$ cat src/rtl/w_serializer.sv
// Parallel-to-serial converter that feeds one bit per cycle into a downstream
// sequence detector. Back-to-back words stream with no gap between them.
module w_serializer #(
  parameter int WIDTH     = 8,
  parameter bit MSB_FIRST = 1'b1,
  parameter bit IDLE_W    = 1'b0
) (
  input  logic             clk,
  input  logic             Resetn,
  input  logic [WIDTH-1:0] din,
  input  logic             din_valid,
  output logic             din_ready,
  output logic             w,
  output logic             w_valid,
  output logic             busy,
  output logic             done
);

  localparam int CW = $clog2(WIDTH);
  localparam logic [CW-1:0] LAST_CNT = CW'(WIDTH - 1);

  typedef enum logic {IDLE, SHIFT} state_t;

  state_t           state_q, state_d;
  logic [WIDTH-1:0] sreg_q, sreg_d;
  logic [CW-1:0]    cnt_q, cnt_d;

  logic             last;
  logic             xfer;
  logic [WIDTH-1:0] sreg_shifted;

  assign last = (state_q == SHIFT) && (cnt_q == LAST_CNT);
  assign xfer = din_valid && din_ready;

  // Shift toward whichever end drives w, zero-filling the vacated bit.
  assign sreg_shifted = MSB_FIRST ? {sreg_q[WIDTH-2:0], 1'b0}
                                  : {1'b0, sreg_q[WIDTH-1:1]};

  always_ff @(posedge clk or negedge Resetn) begin
    if (!Resetn) begin
      state_q <= IDLE;
      sreg_q  <= '0;
      cnt_q   <= '0;
    end else begin
      state_q <= state_d;
      sreg_q  <= sreg_d;
      cnt_q   <= cnt_d;
    end
  end

  always_comb begin
    state_d = state_q;
    sreg_d  = sreg_q;
    cnt_d   = cnt_q;
    unique case (state_q)
      IDLE: begin
        if (xfer) begin
          sreg_d  = din;
          cnt_d   = '0;
          state_d = SHIFT;
        end
      end
      SHIFT: begin
        if (last) begin
          if (xfer) begin
            sreg_d = din;
            cnt_d  = '0;
          end else begin
            sreg_d  = sreg_shifted;
            cnt_d   = '0;
            state_d = IDLE;
          end
        end else begin
          sreg_d = sreg_shifted;
          cnt_d  = cnt_q + 1'b1;
        end
      end
      default: state_d = IDLE;
    endcase
  end

  // Outputs depend only on registered state, never on din/din_valid.
  always_comb begin
    din_ready = (state_q == IDLE) || last;
    busy      = (state_q == SHIFT);
    w_valid   = (state_q == SHIFT);
    done      = last;
    w         = IDLE_W;
    if (state_q == SHIFT) w = MSB_FIRST ? sreg_q[WIDTH-1] : sreg_q[0];
  end

endmodule

$ cat config.mk
export PLATFORM = ihp-sg13g2
export DESIGN_NAME = w_serializer
export DESIGN_NICKNAME = d
export VERILOG_FILES = /design/src/rtl/w_serializer.sv
export SDC_FILE = /design/constraint.sdc
export NUM_CORES = 1
export LEC_CHECK = 0
export ABC_CLOCK_PERIOD_IN_PS = 2300
export BUFFER_PORTS_ARGS = -buffer_cell sg13g2_buf_2
export CAP_MARGIN = 30
export CORE_AREA = 20 20 83 86
export CTS_CLUSTER_SIZE = 6
export DETAILED_ROUTE_END_ITERATION = 10
export DIE_AREA = 0 0 103 106
export GPL_ROUTABILITY_DRIVEN = 0
export GPL_TIMING_DRIVEN = 0
export PLACE_DENSITY = 0.52
export SLEW_MARGIN = 20
export SYNTH_ARGS = -nofsm -noshare
export SYNTH_HDL_FRONTEND = slang
export SYNTH_SLANG_ARGS = --single-unit
$ cat constraint.sdc
create_clock -name clk -period 2.3 [get_ports clk]
set_input_delay 0.69 -clock clk [delete_from_list [all_inputs] [get_ports clk]]
set_output_delay 0.69 -clock clk [all_outputs]
set_load 0.01 [all_outputs]
==> metrics.cfg, run 1 <==
[status]
status=completed

[pwr]
comb_power_share_pct=26.8
total_power_uw=651
p_leak_nw=157
p_sw_share_pct=25.1
irDropWorstVdd_v=0.00195
p_switching_uw=163
p_int_uw=488
powerDensity_mw_per_mm2=483
power_frac_seq_pct=62.6
clkPwrFrac_pct=10.6

[clock_network]
numClockSinks=12
cts_tree=done
cts.path.max_buffers=2
clock_latency_ns=0.17
cts_hold_buffers=0
cts-htree-levels=1
post-cts-setup-buffers=0
cts.clk_slew.worst_paths_ns=0.07
cts_resized=0
cts_buffers=3
cts-root-buf=buf_2

[route]
wl_metal2_mm=1.09
drt_iter0_markers=44
vias_per_cell=5.72
vias=509
drt_wl_total_mm=2.26
wire_per_inst_um=25.4
drcViolationCount=0
drtAntennaViolNets=0
highest_layer=Metal3
metal4_length_um=0
firstDrtPassIters=2
metal3_length_mm=1.17

[cells_and_area]
final_common_cell=buf_2
n_antenna_cell=0
fill_cells=249
final_nets=102
syn2layout_area_growth_pct=17.4
layout-drive-gt1-share_pct=24.7
final_cell_mix=19 x buf_2, 12 x o21ai_1, 12 x dfrbpq_1, 9 x inv_1

[timing]
maxSlewViolCount=0
fmax_mhz=573
final-setup-viol-count=0
worst_pin_slew_ns=0.237
rsz0062_at_grt=false
post-route-period-util_pct=75.9
hold_viol=0
maxSlewHeadroom_pct=90.5
drv_fanout=0
skew_ns=0.00389
finalCriticalPeriod_ns=1.74
setup_tns_ns=0

[placed_design]
place_hpwl_mm=1.76
portBuffers=15

[floorplanning]
tapCellCount=0
coreArea_sq_mm=0.00377
initial_core_util_pct=30.4
chipHeight_um=106
die_area_sq_mm=0.0109
rows=16
io_pins=16
die_w_um=103

[run]
cap_violations=0

[worst_setup_path]
path_max_fanout=8
rr_endpoint=sreg_q[4]$_DFFE_PN0P_
end_kind=output pin
required_ns=1.61
start_kind=flop
r2r_start=cnt_q[0]$_DFFE_PN0P_
r2r_cells=5
arrival_ns=1.05
worstSetupPathType=flop to output pin
r2r_slack_ns=1.21

[min_path]
min_from=sreg_q[0]$_DFFE_PN0P_
min_to=sreg_q[1]$_DFFE_PN0P_
min_path_type=flop to flop
whs_path_depth=2

[global_route]
grt_max_degree=9
grt_pass1_vias=610
grt_util_all_layers_pct=3.13
grt_first_pass_wirelength_mm=3.66
antenna_found_initial=0
grt_overflow=0

[yosys]
postSynthNetCount=77
synth.distinct_cells=20
ys_seq_area_share_pct=51.2
synth_area_sq_mm=0.00115
avgSynthCellArea_sq_um=17.4
synth_cells=66
ys_seq_elements=12
ys_warn_count=1

[how the worst max path moves through the flow]
stage,startpoint,slack (ns),endpoint,depth (start not counted)
global route,busy$_DFF_PN0_,0.43,done,5
CTS,busy$_DFF_PN0_,0.52,done,5
global placement,busy$_DFF_PN0_,0.86,done,4
floorplan,busy$_DFF_PN0_,1.01,done,3
detailed placement,din_valid,0.71,sreg_q[4]$_DFFE_PN0P_,6
finish,busy$_DFF_PN0_,0.56,done,5
[logic make-up after synthesis]
| group | Yosys count | share of synthesized area [%] |
|---|---|---|
| buffers and inverters | 13 | 9.01 |
| AND/OR/NAND/NOR | 12 | 9.95 |
| multiplexers | 7 | 11.1 |
| AO/OA/AOI/OAI | 22 | 18.8 |
| flip-flops | 12 | 51.2 |
[routing by layer]
layer | global-route usage (%) | up-vias
Metal5 | 0 | -
Metal4 | 0 | 0
Metal3 | 5.76 | 0
Metal2 | 6.90 | 222
Metal1 | - | 287
[per-stage QoR]
| stage | utilization, % | hold slack (ns) | cells | setup slack, ns | area, sq um |
|---|---|---|---|---|---|
| after floorplan | - | 0.276 | 66 | 1.01 | 1150 |
| after global placement | 34.0 | 0.286 | 81 | 0.864 | 1280 |
| after detailed placement | 35.0 | 0.286 | 86 | 0.710 | 1320 |
| after CTS | 35.7 | 0.307 | 89 | 0.516 | 1350 |
| after global routing | 35.7 | 0.332 | 89 | 0.435 | 1350 |
| final | 35.7 | 0.305 | 89 | 0.555 | 1350 |
[registers in the layout (all words and copies together), names as in the netlist]
name and flops:
sreg_q 8, cnt_q 3, busy 1
[cell usage after synthesis, drive strengths merged]
cell type / count / share of area [%]
a21o: 1 / 1.1
a22oi: 7 / 6.6
nand4: 1 / 0.95
and2: 1 / 0.79
nor2b: 2 / 1.6
nand2b: 2 / 2.1
mux2: 7 / 11
buf: 4 / 4.7
nor3: 1 / 0.79
o21ai: 12 / 9.5
inv: 9 / 4.3
a21oi: 2 / 1.6
nand2: 3 / 1.9
nor2: 1 / 0.63
dfrbpq: 12 / 51
and4: 1 / 1.3
[power by group through the flow]
stage	sequential, mW	combinational, mW	clock (mW)
global route	0.414	0.197	0.0796
finish	0.408	0.174	0.0689
global placement	0.413	0.170	0
floorplan	0.407	0.119	0
CTS	0.408	0.178	0.0712
detailed placement	0.414	0.178	0
[worst max-delay path, stage by stage, from the launching register on]
cell	delay [ns]
dfrbpq_1	0.21
buf_2	0.09
buf_1	0.15
inv_1	0.19
nor3_1	0.14
buf_2	0.11
[area by class of cell]
type,instances,area (sq um),area share (%)
plain buffers,4,54.4,4.04
clock buffers,3,27.2,2.02
inverters,9,49.0,3.63
multi-input cells,41,457,33.9
flip-flops and latches,12,588,43.6
repair buffers,20,172,12.8
(Power assumes the default switching activity.)
==> run 2, diff against run 1 <==
Settings changed: ABC_CLOCK_PERIOD_IN_PS 2300 to 1500, PLACE_DENSITY 0.52 to 0.53.
Clock period 2.3 ns to 1.5 ns, I/O delays scaled along.
==> run 2 against run 1 <==
Non-clock buffer count stayed put. Highest routed layer is now Metal4. Hold slack worse by 0.00073 ns. Final cell count stayed put. Critical path type unchanged. Die area stayed put. Combinational power is 57% higher. First-iteration DRC count is 11% higher. Critical endpoint unchanged. Core utilization is 0.19 points higher. Clock-buffer cell count stayed put. Routed wire length is 1.2% higher. Clock skew is 0.0013 ns lower.
==> metrics.cfg, run 2 (synthesis results as in run 1) <==
[timing]
finalCriticalPeriod_ns=1.35
drv_fanout=0  ; unchanged
hold_viol=0  ; unchanged
post-route-period-util_pct=90.1
worst_pin_slew_ns=0.243  ; was 0.237 ns
skew_ns=0.00260  ; was 0.00389 ns
rsz0062_at_grt=false  ; unchanged
maxSlewViolCount=0  ; unchanged
maxSlewHeadroom_pct=90.3  ; was 90.5%
setup_tns_ns=0  ; unchanged
final-setup-viol-count=0  ; unchanged
fmax_mhz=740

[cells_and_area]
final_nets=102  ; unchanged
layout-drive-gt1-share_pct=27.0  ; was 24.7%
final_common_cell=buf_2  ; unchanged
fill_cells=261  ; was 249
finalNonFillerCells=89  ; unchanged
regMostFlops=sreg_q  ; unchanged
largest_reg_flops=8  ; unchanged
syn2layout_area_growth_pct=18.0  ; was 17.4%
final_cell_mix=20 x buf_2, 12 x o21ai_1, 12 x dfrbpq_1, 8 x inv_1  ; was 19 x buf_2, 12 x o21ai_1, 12 x dfrbpq_1, 9 x inv_1
n_antenna_cell=0  ; unchanged

[placed_design]
portBuffers=15  ; unchanged
dp_cells=86  ; unchanged
place_hpwl_mm=1.73  ; was 1.76 mm

[clock_network]
cts-htree-levels=1  ; unchanged
cts_tree=done  ; unchanged
cts_buffers=3  ; unchanged
cts_hold_buffers=0  ; unchanged
cts.path.max_buffers=2  ; unchanged
cts.clk_slew.worst_paths_ns=0.07  ; about the same
post-cts-setup-buffers=0  ; unchanged
cts_resized=1  ; was 0
clock_latency_ns=0.17  ; about the same
cts-root-buf=buf_2  ; unchanged
numClockSinks=12  ; unchanged

[route]
firstDrtPassIters=4  ; was 2
metal4_length_um=31  ; was 0 um
metal3_length_mm=1.14  ; was 1.17 mm
vias=522  ; was 509
drtAntennaViolNets=0  ; unchanged
drt_wl_total_mm=2.29  ; was 2.26 mm
vias_per_cell=5.87  ; was 5.72
drt_iter0_markers=49  ; was 44
wl_metal2_mm=1.12  ; was 1.09 mm
drcViolationCount=0  ; unchanged
wire_per_inst_um=25.7  ; was 25.4 um

[floorplanning]
die_area_sq_mm=0.0109  ; unchanged
die_w_um=103  ; unchanged
initial_core_util_pct=30.4  ; unchanged
chipHeight_um=106  ; unchanged
io_pins=16  ; unchanged
rows=16  ; unchanged
tapCellCount=0  ; unchanged
coreArea_sq_mm=0.00377  ; unchanged

[global_route]
use_metal4_pct=0  ; unchanged
grt_max_degree=9  ; unchanged
use_metal2_pct=7.36  ; was 6.90%
grt_overflow=0  ; unchanged
busiest_layer=Metal2  ; unchanged
grt_pass1_vias=574  ; was 610
grt_util_all_layers_pct=3.22  ; was 3.13%
grt_first_pass_wirelength_mm=3.69  ; was 3.66 mm
antenna_found_initial=0  ; unchanged
gr-usage-metal3_pct=5.73  ; was 5.76%

[run]
cap_violations=0  ; unchanged

[worst_setup_path]
arrival_ns=0.90  ; was 1.05 ns
worstSetupPathType=flop to output pin  ; unchanged
worstPathCellList=buf_2 > buf_2 > inv_4 > nor3_1 > buf_2  ; was buf_2 > buf_1 > inv_1 > nor3_1 > buf_2
path_max_fanout=8  ; unchanged
required_ns=1.05  ; was 1.61 ns
cpMaxStageDelayCell=dfrbpq_1  ; unchanged
critPathMaxStageDelay_ns=0.21  ; about the same
cp_common_cell=buf_2  ; unchanged
start_kind=flop  ; unchanged
end_kind=output pin  ; unchanged

[pwr]
irDropWorstVdd_v=0.00307  ; was 0.00195 V
p_leak_nw=154  ; was 157 nW
powerDensity_mw_per_mm2=742  ; was 483 mW/mm^2
total_power_mw=1.01  ; was 651 uW

[min_path]
min_path_type=flop to flop  ; unchanged

[status]
status=completed  ; unchanged

[run 2: power by group]
part	total [mW]	switching [mW]	internal (mW)
Sequential	0.625	0.0443	0.581
Combinational	0.273	0.144	0.129
Clock	0.107	0.0670	0.0402
[run 2: layout make-up]
| cell class | instances | area [sq um] | share of cell area (%) |
|---|---|---|---|
| sequential | 12 | 588 | 43.4 |
| buffer | 4 | 54.4 | 4.02 |
| multi-input combinational | 41 | 457 | 33.7 |
| clock buffer | 3 | 27.2 | 2.01 |
| timing repair buffer | 20 | 174 | 12.9 |
| inverter | 9 | 54.4 | 4.02 |
[run 2: per-stage QoR]
stage | worst slack (ns) | hold WS, ns | util, % | instance area, sq um
3_3_place_gp | 0.308 | 0.285 | 34.0 | 1280
4_1_cts | 0.0105 | 0.305 | 35.8 | 1350
6_report | 0.148 | 0.304 | 35.9 | 1360
3_5_place_dp | 0.164 | 0.285 | 35.0 | 1320
5_1_grt | 0.0499 | 0.322 | 35.9 | 1360
2_1_floorplan | 0.446 | 0.276 | - | 1150
[run 2: worst paths after layout]
kind | start | end | slack (ns) | depth (start not counted)
worst min register to register | sreg_q[0]$_DFFE_PN0P_ | sreg_q[1]$_DFFE_PN0P_ | 0.30 | 2
min in group asynchronous | Resetn | sreg_q[5]$_DFFE_PN0P_ | 0.60 | 2
worst max-delay path | busy$_DFF_PN0_ | done | 0.15 | 5
worst max register to register | cnt_q[0]$_DFFE_PN0P_ | sreg_q[4]$_DFFE_PN0P_ | 0.44 | 5
worst min-delay path | sreg_q[0]$_DFFE_PN0P_ | sreg_q[1]$_DFFE_PN0P_ | 0.30 | 2
max in group asynchronous | Resetn | cnt_q[2]$_DFFE_PN0P_ | 0.76 | 2
[run 2: metal layers]
metal / up-vias / share of wire, %
Metal4: 0 / 1.4
Metal2: 232 / 49
Metal1: 286 / -
Metal3: 4 / 50
Metal5: - / 0
[run 2: critical path: cells and delay by family (launching register included)]
family,cells,cell delay (ns)
buffers and inverters,4,0.41
DFF,1,0.21
and+or+nand+nor,1,0.11
